--- config.mk ---
export PLATFORM = ihp-sg13g2
export DESIGN_NAME = mon_drain_flat
export DESIGN_NICKNAME = d
export VERILOG_FILES = /design/src/rtl/mon_drain_if.sv /design/src/rtl/mon_drain.sv /design/src/flat_wrapper.sv
export SDC_FILE = /design/constraint.sdc
export NUM_CORES = 1
export LEC_CHECK = 0
export ABC_AREA = 1
export BUFFER_PORTS_ARGS = -buffer_cell sg13g2_buf_4
export CAP_MARGIN = 20
export CORE_MARGIN = 18
export CORE_UTILIZATION = 49
export DETAILED_ROUTE_END_ITERATION = 12
export PLACE_DENSITY_LB_ADDON = 0.3
export SLEW_MARGIN = 0
export SYNTH_ARGS = -nofsm -noshare
export SYNTH_HDL_FRONTEND = slang
export SYNTH_SLANG_ARGS = --single-unit
--- constraint.sdc ---
create_clock -name clk -period 1.15 [get_ports clk]
set_input_delay 0.0575 -clock clk [delete_from_list [all_inputs] [get_ports clk]]
set_output_delay 0.0575 -clock clk [all_outputs]
set_load 0.005 [all_outputs]
--- src/rtl/mon_drain_if.sv ---
// FIFO read port and tagged byte stream seen by the monitor drain engine.
// master = drain engine, slave = FIFO/arbiter and UART side.
interface mon_drain_if;
    logic        empty;
    logic [10:0] waddr;
    logic        rdreq;
    logic        rdack;
    logic [10:0] raddr;
    logic [17:0] rdata;
    logic        tx_valid;
    logic        tx_ready;
    logic [7:0]  tx_data;

    modport master (
        input  empty,
        input  waddr,
        input  rdack,
        input  rdata,
        input  tx_ready,
        output rdreq,
        output raddr,
        output tx_valid,
        output tx_data
    );

    modport slave (
        output empty,
        output waddr,
        output rdack,
        output rdata,
        output tx_ready,
        input  rdreq,
        input  raddr,
        input  tx_valid,
        input  tx_data
    );
endinterface

--- src/rtl/mon_drain.sv ---
// Monitor FIFO drain: reads 18-bit samples, emits three tagged bytes each.
// Define MON_DRAIN_SYNC_EN to insert a 0x7E sync byte every 64th word.
module mon_drain (
    input  logic       clk,
    input  logic       rst,
    input  logic       mon_en,
    input  logic       flush,
    output logic       busy,
    mon_drain_if.master bus
);

    typedef enum logic [2:0] {
        IDLE,
        REQ,
        WAIT,
        B0,
        B1,
        B2
`ifdef MON_DRAIN_SYNC_EN
        ,
        SYNC
`endif
    } state_t;

    state_t      state;
    state_t      state_n;
    logic [10:0] raddr_q;
    logic [10:0] raddr_n;
    logic [17:0] word;
    logic [17:0] word_n;
    logic        tx_valid_q;
    logic        tx_valid_n;
    logic [7:0]  tx_data_q;
    logic [7:0]  tx_data_n;
    logic        tx_load;
    logic [7:0]  tx_sel;
    logic        hs;

`ifdef MON_DRAIN_SYNC_EN
    logic [5:0]  sync_cnt;
    logic [5:0]  sync_n;
`endif

    assign hs = tx_valid_q & bus.tx_ready;

    always_ff @(posedge clk) begin
        if (rst) begin
            state      <= IDLE;
            raddr_q    <= '0;
            word       <= '0;
            tx_valid_q <= 1'b0;
            tx_data_q  <= '0;
`ifdef MON_DRAIN_SYNC_EN
            sync_cnt   <= '0;
`endif
        end else begin
            state      <= state_n;
            raddr_q    <= raddr_n;
            word       <= word_n;
            tx_valid_q <= tx_valid_n;
            tx_data_q  <= tx_data_n;
`ifdef MON_DRAIN_SYNC_EN
            sync_cnt   <= sync_n;
`endif
        end
    end

    always_comb begin
        state_n    = state;
        raddr_n    = raddr_q;
        word_n     = word;
        tx_valid_n = tx_valid_q;
        tx_load    = 1'b0;
`ifdef MON_DRAIN_SYNC_EN
        sync_n     = sync_cnt;
`endif
        if (flush) begin
            state_n    = IDLE;
            raddr_n    = bus.waddr;
            tx_valid_n = 1'b0;
`ifdef MON_DRAIN_SYNC_EN
            sync_n     = '0;
`endif
        end else begin
            unique case (state)
                IDLE: begin
                    if (mon_en && !bus.empty) begin
                        state_n = REQ;
                    end
                end
                REQ: begin
                    if (bus.rdack) begin
                        state_n = WAIT;
                    end
                end
                WAIT: begin
                    word_n     = bus.rdata;
                    raddr_n    = raddr_q + 11'd1;
                    tx_valid_n = 1'b1;
                    tx_load    = 1'b1;
                    state_n    = B0;
`ifdef MON_DRAIN_SYNC_EN
                    sync_n     = sync_cnt + 6'd1;
                    if (sync_cnt == 6'd0) begin
                        state_n = SYNC;
                    end
`endif
                end
                B0: begin
                    if (hs) begin
                        state_n = B1;
                        tx_load = 1'b1;
                    end
                end
                B1: begin
                    if (hs) begin
                        state_n = B2;
                        tx_load = 1'b1;
                    end
                end
                B2: begin
                    if (hs) begin
                        state_n    = IDLE;
                        tx_valid_n = 1'b0;
                    end
                end
`ifdef MON_DRAIN_SYNC_EN
                SYNC: begin
                    if (hs) begin
                        state_n = B0;
                        tx_load = 1'b1;
                    end
                end
`endif
                default: begin
                    state_n = IDLE;
                end
            endcase
        end
    end

    // Byte for the state being entered; word_n already holds the new sample.
    always_comb begin
        tx_sel = tx_data_q;
        unique case (state_n)
            B0:      tx_sel = {2'b11, word_n[17:12]};
            B1:      tx_sel = {2'b10, word_n[11:6]};
            B2:      tx_sel = {2'b00, word_n[5:0]};
`ifdef MON_DRAIN_SYNC_EN
            SYNC:    tx_sel = 8'h7E;
`endif
            default: tx_sel = tx_data_q;
        endcase
        tx_data_n = tx_load ? tx_sel : tx_data_q;
    end

    assign bus.rdreq    = (state == REQ);
    assign bus.raddr    = raddr_q;
    assign bus.tx_valid = tx_valid_q;
    assign bus.tx_data  = tx_data_q;
    assign busy         = (state != IDLE);

endmodule

--- src/flat_wrapper.sv ---
// flat-port wrapper written by rule: the top's interface ports become plain ports
module mon_drain_flat 
  (clk, rst, mon_en, flush, busy, bus_empty, bus_waddr, bus_rdack, bus_rdata, bus_tx_ready, bus_rdreq, bus_raddr, bus_tx_valid, bus_tx_data);
  mon_drain_if bus_i ();
  input  logic clk;
  input  logic rst;
  input  logic mon_en;
  input  logic flush;
  output logic busy;
  input wire logic [$bits(bus_i.empty)-1:0] bus_empty;
  input wire logic [$bits(bus_i.waddr)-1:0] bus_waddr;
  input wire logic [$bits(bus_i.rdack)-1:0] bus_rdack;
  input wire logic [$bits(bus_i.rdata)-1:0] bus_rdata;
  input wire logic [$bits(bus_i.tx_ready)-1:0] bus_tx_ready;
  output wire logic [$bits(bus_i.rdreq)-1:0] bus_rdreq;
  output wire logic [$bits(bus_i.raddr)-1:0] bus_raddr;
  output wire logic [$bits(bus_i.tx_valid)-1:0] bus_tx_valid;
  output wire logic [$bits(bus_i.tx_data)-1:0] bus_tx_data;
  assign bus_i.empty = bus_empty;
  assign bus_i.waddr = bus_waddr;
  assign bus_i.rdack = bus_rdack;
  assign bus_i.rdata = bus_rdata;
  assign bus_i.tx_ready = bus_tx_ready;
  assign bus_rdreq = bus_i.rdreq;
  assign bus_raddr = bus_i.raddr;
  assign bus_tx_valid = bus_i.tx_valid;
  assign bus_tx_data = bus_i.tx_data;
  mon_drain u_core (.clk(clk), .rst(rst), .mon_en(mon_en), .flush(flush), .busy(busy), .bus(bus_i));
endmodule
# After elaboration in Yosys (flattened, before gate mapping)
# Cells that the tools add are included.
# totals
out_inout_bits,22
regBits,41
# classes
reduce_logical,11
add_sub_neg,1
eq_ne,9
muxes,17
bitwise,1
# op_table
cell,count
18-bit two-way mux,2
8-bit case mux with 3 select lines,1
11-bit two-way mux,2
3-bit two-way mux,6
3-bit case mux with 6 select lines,1
3-bit == test (second input constant),4
11-bit by 1-bit adder with 11-bit output (second input constant),1
3-bit by 2-bit == test with 1-bit output (second input constant),3
3-bit nonzero test,2
1-bit case mux with 2 select lines,2
2-bit AND reduction,2
2-bit nonzero test,2
2-bit OR reduction,2
3-bit by 1-bit == test with 1-bit output (second input constant),1
3-bit logical NOT,1
1-bit two-way mux,3
2-bit by 1-bit != test with 1-bit output (second input constant),1
1-bit bitwise AND,1
1-bit logical AND,1
1-bit logical NOT,1

# Logic depth before layout (Yosys ltp)
# Gate-level depths: netlist of the first run.
# depth
word_depth,8
ltp_mapped,11
depth_no_buf,10

# Worst setup path after synthesis of the first run
# Ideal clock, no wire load.
# synth_timing
path_type,register to register
startpoint,register u_core.raddr_q[0] (netlist: u_core.bus.raddr[0])
endpoint,register u_core.raddr_q[10] (netlist: u_core.bus.raddr[10])
required_ns,1.024
setup_slack_ns,0.027
stages_incl_launch_ff,10
setup_time_ns,0.126
period_less_slack_ns,1.123
arrival_time_ns,0.997
path_cell_list,dfrbpq_1 -> nand2_1 -> nor3_1 -> nand4_1 -> nor3_2 -> nand2_1 -> nand2_1 -> nand3_1 -> nand2_1 -> a21oi_1
# synth_between
elab_chain_len,3
# synth_rtl
element,line,rtl
from (decl),mon_drain.sv:27,logic [10:0] raddr_q;
from (signal assigned),mon_drain.sv:58,raddr_q <= raddr_n;
11-bit by 1-bit adder with 11-bit output,mon_drain.sv:98,raddr_n = raddr_q + 11'd1;
11-bit two-way mux,mon_drain.sv:85,unique case (state)
11-bit two-way mux,mon_drain.sv:77,if (flush) begin
# Every way passes these cells. The select of a mux whose other input is x is not followed.
# A chain may end at the register's enable or synchronous reset.

# Worst setup path in the final report of the first run
# layout_timing
startpoint,register u_core.state[2]
endpoint,register u_core.tx_data_q[0] (netlist: u_core.bus.tx_data[0])
# layout_between
elab_chain_len,6
elab_cells_between_ends,24
# layout_rtl
element,line,rtl
from (decl),mon_drain.sv:25,state_t state;
from (signal assigned),mon_drain.sv:57,state <= state_n;
3-bit == test (tied with other cells),mon_drain.sv:85,
3-bit case mux with 6 select lines,mon_drain.sv:85,
3-bit two-way mux,mon_drain.sv:77,
3-bit by 2-bit == test with 1-bit output / 3-bit == test (equally long branches),mon_drain.sv:145,unique case (state_n)
3-bit nonzero test (no line),n/a,
2-bit AND reduction (no line),n/a,
to (signal assigned),mon_drain.sv:61,tx_data_q <= tx_data_n;
to (decl),mon_drain.sv:33,logic [7:0] tx_data_q;
# Parallel ways exist; a longest one is shown, timed or not.

==> flow_summary.yaml, run 1 <==
status:
  status: "complete, but fails checks"
  violations: "negative setup slack"
logic_synthesis:
  yosysTopAreaCellShare_pct: 51.35
  synth_xor_area_share_pct: 0.7422
  synth_simple_gate_area_share_pct: 24.03
  synth_comb_area_leader: "simple AND/OR/NAND/NOR gates"
  synth_compound_area_share_pct: 16.18
  yosys_warnings: 1
  syn_area_per_cell_um2: 15.05
  yosysTopAreaCell: "dfrbpq_1"
  ys_seq_area_share_pct: 51.35
  synthCells: 260
  ys_ff_latch: 41
  yosysUniqueCellTypes: 27
  netlist_area_mm2: 0.003912
  synth_mux_area_share_pct: 0
  synthTopCellsByArea: "dfrbpq_1 51%, nor2_1 9.5%, o21ai_1 9.0%"
sta:
  relSlewSlack_pct: 93.00
  setup_violations: 5
  slew_violations: 0
  fin_skew_ps: 4.764
  fin_crit_sh_pct: 101.2
  period_needed_ps: 1163
  fmax_mhz: 859.5
  rsz0062_at_grt: "true"
  hold_violations: 0
  drv_fanout: 0
  setup_slack_ps: -13.46
  tns_ps: -35.35
  worst_pin_slew_ps: 175.4
clock_tree:
  cts.sinks: 41
  cts_buffers: 9
  clockBufferDepth: 2
  htree_num_levels: 3
  insertion_delay_ps: 230
  clk_pin_slew_ps: 40
  cts_tree: "built"
  root_buffer: "buf_4"
setup_path:
  required_ps: 1260
  crit_path_top_delay_cell: "dfrbpq_2"
  cpPeakStageDelay_ps: 190
  critPathKind: "flip-flop to flip-flop"
  crit_chain: "inv_2 -> nand2_2 -> nor2_2 -> inv_2 -> nor2_2 -> buf_8 -> buf_16 -> nand2b_1 -> o21ai_1 -> nor2_1 -> nor3_2 -> nor2_1"
  critPathTopFamily: "simple AND/OR/NAND/NOR gates"
  crit_buf_inv: 4
  cp_max_fo: 8
  worstPathArrival_ps: 1280
  crit_path_start_kind: "flip-flop"
  cp-end-kind: "flip-flop"
final_layout:
  mostFrequentLayoutCells: "66 x buf_4, 46 x buf_1, 41 x tiehi, 39 x o21ai_1, 38 x nor2_1"
  final_common_cell: "buf_4"
  fillers: 361
  fin_nets: 455
  drive_above_1_share_pct: 29.01
  syn2layout_area_growth_pct: 49.03
  n_antenna_cell: 0
  fin_util_pct: 75.51
floorplan:
  nWellTaps: 0
  core_mm2: 0.007720
  chipHeight_um: 125.4
  io_pins: 58
  initial_core_util_pct: 50.67
  floorplan.die_area_mm2: 0.01571
  num_rows: 23
  die_w_um: 125.4
global_route:
  grt_pass1_vias: 2172
  antenna_found_initial: 0
  grt_max_degree: 9
  gr-total-overflow: 0
  grt_usage_pct: 7.763
  grt_pass1_wl_um: 13530
route:
  antenna_left: 0
  num_vias: 2112
  routedWlPerCell_um: 20.63
  wl_metal2_um: 5196
  metal3_length_um: 3263
  drc: 0
  first_pass_iters: 4
  route.metal4.wl_um: 289
  viasPerCell: 4.981
  drtIter0Drc: 130
  drt-total-wl_um: 8748
pwr:
  max-vdd-ir-drop_mv: 5.194
  p_comb_share_pct: 8.1
  p_leak_nw: 158.4
  p_total_mw: 2.860
  p_per_area_mw_per_mm2: 490.5
  seq_power_share_pct: 69.1
  clock_power_share_pct: 22.9
  switching_share_pct: 16.18
  p_int_mw: 2.397
  power.switching_mw: 0.4628
hold_path:
  min_path_type: "input pin to flip-flop"
placed_design:
  gp_congestion: 0.4705
  port_buffers: 57
  dp_hpwl_um: 6732
run:
  drv_cap: 0
==> worst min-delay path, cell delays in order <==
cell and delay (ps):
buf_4 60, a21oi_1 70, nor2_1 30
==> power groups by stage <==
| stage | combinational, mW | clock, mW | sequential (mW) |
|---|---|---|---|
| 3_5_place_dp | 0.217 | 0 | 2.00 |
| 2_1_floorplan | 0.0926 | 0 | 2.00 |
| 5_1_grt | 0.253 | 0.730 | 1.97 |
| 3_3_place_gp | 0.213 | 0 | 2.00 |
| 4_1_cts | 0.223 | 0.668 | 1.97 |
| 6_report | 0.231 | 0.654 | 1.97 |
==> kinds of logic (layout without fill, tap and decap cells) <==
kind of cell              count (synthesis)  count (layout)
other                                     1              41
and+or+nand+nor                         113             113
DFF                                      41              41
AOI/OAI and AO/OA                        67              67
buffers and inverters                    36             160
xor gates and xnor gates                  2               2
==> per-layer routing <==
| metal | global-route usage [%] | part of all wire (%) |
|---|---|---|
| Metal5 | 0 | 0 |
| Metal4 | 0 | 3.3 |
| Metal3 | 10.48 | 37 |
| Metal2 | 22.10 | 59 |
==> Yosys cell counts <==
cell / n
a22oi_1: 8
nand2b_1: 16
nor3_2: 1
nand3_1: 4
buf_4: 1
o21ai_1: 39
inv_2: 2
tiehi: 1
nor3_1: 11
xnor2_1: 1
nand2b_2: 3
inv_1: 23
xor2_1: 1
buf_2: 1
a221oi_1: 2
nand2_1: 18
nor2_1: 51
nand2_2: 1
nor2_2: 3
nand3b_1: 2
nor2b_1: 1
or2_1: 1
nand4_1: 1
dfrbpq_1: 41
buf_8: 4
a21oi_1: 18
buf_1: 5
==> final cells by class <==
type	instances	area, um^2	area share, %
clock buffer	9	130.6	2.241
clock inverter	7	38.10	0.6536
inverter	25	147.0	2.521
multi-input combinational	182	1725	29.60
sequential	41	2018	34.61
tie	41	297.6	5.104
timing repair buffer	119	1473	25.27
==> path summary, 6_finish.rpt <==
kind / start / to / slack [ps] / cells past startpoint
min: bus_rdack / u_core.state[1] / 30 / 3
min reg2reg: u_core.bus.tx_data[6] / u_core.bus.tx_data[6] / 310 / 2
max reg2reg: u_core.state[2] / u_core.bus.tx_data[0] / -10 / 12
max: u_core.state[2] / u_core.bus.tx_data[0] / -10 / 12
==> through the flow <==
| step | cell area [um^2] | hold slack (ps) | setup WS, ps | instances |
|---|---|---|---|---|
| after CTS | 5674 | 20.73 | -6.150 | 420 |
| after floorplan | 4202 | 174.6 | 26.71 | 300 |
| final | 5830 | 29.99 | -13.46 | 424 |
| after detailed placement | 5334 | 226.2 | -43.74 | 394 |
| after global routing | 5830 | 6.626 | -145.6 | 424 |
| after global placement | 5334 | 225.8 | -7.084 | 394 |
==> flip-flops by register name, summed over array words and instances, names as in the netlist <==
name / flops
u_core.bus.raddr: 11
u_core.bus.tx_data: 8
u_core.state: 3
u_core.word: 18
u_core.bus.tx_valid: 1
==> timing repair <==
item | in CTS | in global routing
gates resized for setup | 19 | 26
setup endpoints to repair | 8 | 28
hold endpoints to repair | 3 | 0
hold buffers | 1 | 0
setup buffers | 9 | 7
pin swaps | 21 | 22
(Power assumes the default switching activity.)
==> run 2, diff against run 1 <==
SETUP_SLACK_MARGIN = 0.2   (was default)
==> run 2 against run 1 <==
Effect of this change: the flow still finishes with violations (negative setup slack); total power up 1.6%; largest cell class unchanged; routed wire length up 22%; clock skew grew 0.77 ps.
==> flow_summary.yaml, run 2 (synthesized netlist as in run 1, its figures left out) <==
clock_tree:
  root_buffer: "buf_4"
  htree_num_levels: 3
  clk_pin_slew_ps: 50
  cts_buffers: 9
  cts_tree: "built"
  clockBufferDepth: 2
  insertion_delay_ps: 230
  cts.sinks: 41
hold_path:
  min_path_type: "input pin to flip-flop"
placed_design:
  gp_congestion: 0.4793
  port_buffers: 57
  dp_cells: 382
  pre_cts_ws_ps: -86.19
  dp_hpwl_um: 6525
setup_path:
  critPathKind: "flip-flop to flip-flop"
  critPathTopFamily: "simple AND/OR/NAND/NOR gates"
  cp-end-kind: "flip-flop"
  crit_chain: "nand2_2 -> nor3_2 -> nand4_1 -> nor3_2 -> nand2_1 -> nand2_1 -> nand3_1 -> nand2_1 -> a21oi_1"
  cp_max_fo: 4
  crit_buf_inv: 0
  crit_path_top_delay_cell: "nor3_2"
  crit_path_start_kind: "flip-flop"
  required_ps: 1260
  crit_path_frequent_cell: "nand2_1"
  worstPathArrival_ps: 1390
  cpPeakStageDelay_ps: 230
run:
  drv_cap: 0
global_route:
  gr-total-overflow: 0
  grt_pass1_vias: 2298
  grt_max_degree: 9
  grt_usage_pct: 8.626
  grt_pass1_wl_um: 14950
  antenna_found_initial: 0
final_layout:
  top_register: "u_core.word"
  largest_register_ffs: 18
  n_antenna_cell: 0
  fin_util_pct: 81.27
  final_common_cell: "buf_4"
  final_cells: 439
  syn2layout_area_growth_pct: 60.39
  drive_above_1_share_pct: 36.67
  mostFrequentLayoutCells: "68 x buf_4, 45 x buf_1, 41 x tiehi, 39 x o21ai_1"
  fin_nets: 470
floorplan:
  floorplan.die_area_mm2: 0.01571
  die_w_um: 125.4
  io_pins: 58
  core_mm2: 0.007720
  nWellTaps: 0
  chipHeight_um: 125.4
  num_rows: 23
  initial_core_util_pct: 50.67
route:
  drt-total-wl_um: 10660
  drtIter0Drc: 169
  routedWlPerCell_um: 24.28
  drc: 0
  route.metal4.wl_um: 737
  metal3_length_um: 3981
  first_pass_iters: 4
  antenna_left: 0
  wl_metal2_um: 5940
  viasPerCell: 5.355
  num_vias: 2351
pwr:
  p_leak_nw: 149.7
  max-vdd-ir-drop_mv: 3.628
  p_per_area_mw_per_mm2: 463.0
  p_total_mw: 2.905
sta:
  drv_fanout: 0
  fin_skew_ps: 5.536
  slew_violations: 0
  rsz0062_at_grt: "true"
  setup_slack_ps: -124.7
  period_needed_ps: 1275
  whs_ps: 21.64
  fmax_mhz: 784.5
  relSlewSlack_pct: 91.92
  setup_violations: 19
  worst_pin_slew_ps: 202.5
  hold_violations: 0
  fin_crit_sh_pct: 110.8
status:
  violations: "negative setup slack"
  status: "complete, but fails checks"
==> run 2: worst min-delay path, stage by stage <==
cell and delay, ps:
buf_4 60, a21oi_1 70, nor2_1 30
==> run 2: worst paths after layout <==
kind	from	end	slack (ps)	cells past startpoint
hold reg to reg	u_core.bus.tx_data[6]	u_core.bus.tx_data[6]	330	2
setup / recovery	u_core.bus.raddr[1]	u_core.bus.raddr[10]	-120	9
hold / removal	bus_rdack	u_core.state[1]	20	3
setup reg to reg	u_core.bus.raddr[1]	u_core.bus.raddr[10]	-120	9
==> run 2: metrics by stage <==
stage / cell area (um^2) / setup TNS, ps
after floorplan: 4242 / 0
after global placement: 5269 / -69.81
after detailed placement: 5269 / -420.6
after CTS: 5949 / -17.86
after global routing: 6274 / -3162
final: 6274 / -1053
==> run 2: layout make-up <==
cell class | count | area, um^2
Sequential cell | 41 | 2019
Fill cell | 291 | 1446
Tie cell | 41 | 297.6
Clock inverter | 7 | 38.10
Inverter | 25 | 157.9
Clock buffer | 9 | 130.6
Timing Repair Buffer | 134 | 1833
Multi-Input combinational cell | 182 | 1798
==> run 2: where the power goes <==
group,internal (mW),total [mW],switching [mW]
Sequential,1.96,1.98,0.0182
Combinational,0.146,0.259,0.112
Clock,0.306,0.669,0.363
Total,2.41,2.91,0.493
==> run 2: what timing repair did <==
action | CTS | global route
setup endpoints to repair | 38 | 38
endpoints found under the hold margin | 3 | 0
hold buffers | 1 | 0
gates resized for setup | 46 | 41
setup buffers | 25 | 15
pin swaps | 23 | 28
==> run 2: layer usage <==
layer,vias to the layer above,GRT usage (%),share of wire (%)
Metal5,-,0,0
Metal4,0,0.2409,6.9
Metal3,102,11.20,37
Metal2,1041,24.90,56
Metal1,1208,-,-
==> run 3, diff against run 2 <==
--- a/config.mk
+++ b/config.mk
@@ -12,6 +12,6 @@
 export CORE_UTILIZATION = 49
 export DETAILED_ROUTE_END_ITERATION = 12
+export MAX_ROUTING_LAYER = Metal4
 export PLACE_DENSITY_LB_ADDON = 0.3
-export SETUP_SLACK_MARGIN = 0.2
 export SLEW_MARGIN = 0
 export SYNTH_ARGS = -nofsm -noshare
==> constraint.sdc (replaced) <==
create_clock -name clk -period 1.15 [get_ports clk]
set_input_delay 0.115 -clock clk [delete_from_list [all_inputs] [get_ports clk]]
set_output_delay 0.115 -clock clk [all_outputs]
set_load 0.005 [all_outputs]
==> run 3 against run 2 <==
Effect of this change: the flow still finishes with violations (negative setup slack); first-iteration DRC count fell by 28%; critical path depth rose by 3; hold slack improved by 21 ps; cell count fell by 0.46%; die area did not move; routed wire length fell by 14%; setup slack improved by 49 ps; sequential cell count did not move; global-route usage rose by 2.7 points; sequential power barely moved; largest power group unchanged.
==> flow_summary.yaml, run 3 (synthesized netlist as in run 1, its figures left out) <==
setup_path:
  cp_max_fo: 6
  rrSetupSlack_ps: -80
  worstPathArrival_ps: 1340
  required_ps: 1260
  critPathTopFamily: "simple AND/OR/NAND/NOR gates"
  crit_path_frequent_cell: "nor2_2"
  crit_path_top_delay_cell: "dfrbpq_2"
  crit_buf_inv: 4
  crit_path_start_kind: "flip-flop"
  cpPeakStageDelay_ps: 190
  critPathKind: "flip-flop to flip-flop"
  crit_chain: "inv_2 -> nand2_2 -> nor2_2 -> inv_2 -> nor2_2 -> buf_8 -> buf_8 -> nand2b_1 -> o21ai_1 -> nor2_2 -> nor3_2 -> nor2_1"
  cp-end-kind: "flip-flop"
placed_design:
  gp_congestion: 0.5830
  pre_cts_ws_ps: -70.28
  dp_hpwl_um: 6531
  port_buffers: 57
  dp_cells: 394
final_layout:
  fin_nets: 468
  final_common_cell: "buf_4"
  final_cells: 437
  n_antenna_cell: 0
  drive_above_1_share_pct: 31.35
  mostFrequentLayoutCells: "67 x buf_4, 54 x buf_1, 41 x tiehi, 39 x o21ai_1, 35 x nor2_1"
  syn2layout_area_growth_pct: 55.01
  largest_register_ffs: 18
  fin_util_pct: 78.54
  top_register: "u_core.word"
clock_tree:
  clk_pin_slew_ps: 40
  htree_num_levels: 3
  clockBufferDepth: 2
  cts.sinks: 41
  insertion_delay_ps: 230
  cts_tree: "built"
  cts_buffers: 9
  root_buffer: "buf_4"
  postCtsHoldBufs: 0
sta:
  worst_pin_slew_ps: 211.0
  fin_skew_ps: 6.954
  setup_slack_ps: -75.42
  rsz0062_at_grt: "true"
  setup_violations: 9
  period_needed_ps: 1225
  hold_violations: 0
  fin_crit_sh_pct: 106.6
  relSlewSlack_pct: 91.58
  drv_fanout: 0
  whs_ps: 42.19
  slew_violations: 0
  fmax_mhz: 816.1
global_route:
  grt_max_degree: 9
  grt_usage_pct: 11.34
  antenna_found_initial: 0
  gr-total-overflow: 0
  grt_pass1_vias: 2285
  grt_pass1_wl_um: 14340
route:
  viasPerCell: 5.135
  num_vias: 2244
  first_pass_iters: 4
  drtIter0Drc: 122
  antenna_left: 0
  drt-total-wl_um: 9211
  routedWlPerCell_um: 21.08
  drc: 0
pwr:
  p_per_area_mw_per_mm2: 472.6
  p_leak_nw: 149.9
  max-vdd-ir-drop_mv: 4.715
status:
  violations: "negative setup slack"
  status: "complete, but fails checks"
floorplan:
  num_rows: 23
  io_pins: 58
  floorplan.die_area_mm2: 0.01571
  chipHeight_um: 125.4
  initial_core_util_pct: 50.67
  die_w_um: 125.4
  nWellTaps: 0
  core_mm2: 0.007720
hold_path:
  min_path_type: "input pin to flip-flop"
run:
  drv_cap: 0
==> run 3: changes by cell type in the layout (fill, tap and decap cells not counted), moves of 3 or more <==
cell     before  now
buf_2        11    7
a21oi_2       8    1
inv_2         9    5
inv_1        22   26
buf_1        45   54
buf_8        13    9
a21oi_1      10   17
nor3_2       11    8
nor3_1        1    4
==> run 3: final timing paths <==
kind | startpoint | end | depth (start not counted)
max | u_core.state[2] | u_core.bus.tx_data[4] | 12
min | rst | u_core.word[2] | 2
max reg2reg | u_core.state[2] | u_core.bus.tx_data[4] | 12
min reg2reg | u_core.bus.tx_data[6] | u_core.bus.tx_data[6] | 2
==> run 3: worst reg2reg max path, stage delays in order, from the launching register on <==
cell and delay [ps]:
dfrbpq_2 190, inv_2 40, nand2_2 60, nor2_2 80, inv_2 50, nor2_2 120, buf_8 130, buf_8 80
nand2b_1 70, o21ai_1 80, nor2_2 60, nor3_2 100, nor2_1 50
==> run 3: timing repair <==
item	in CTS	in global routing
resized for setup	17	46
pin swaps	21	26
setup endpoints to repair	7	31
hold endpoints to repair	0	0
cloned	0	0
setup buffers	23	11
==> run 3: cell type report <==
cell class	count	area [um^2]
Sequential cell	41	2021
Clock buffer	9	130.6
Timing Repair Buffer	132	1691
Inverter	25	150.6
Multi-Input combinational cell	182	1735
Clock inverter	7	38.10
Fill cell	344	1657
Tie cell	41	297.6
==> run 3: where the power goes <==
group / total (mW) / internal [mW] / switching, mW
clock: 0.657 / 0.306 / 0.351
combinational: 0.232 / 0.133 / 0.0998
sequential: 1.98 / 1.96 / 0.0164
total: 2.87 / 2.40 / 0.467
==> run 3: through the flow <==
step,power [mW],area (um^2),TNS [ps]
after detailed placement,2.213,5334,-336.3
after floorplan,2.089,4202,0
after CTS,2.862,5761,-70.60
after global placement,2.210,5334,-13.74
final,2.866,6064,-457.0
after global routing,2.972,6064,-2338
==> run 3: layer usage <==
metal	vias to the layer above	global-route usage [%]	wire [um]
Metal4	0	0.1506	280
Metal1	1197	-	-
Metal3	65	11.18	3455
Metal5	-	-	0
Metal2	982	22.73	5475
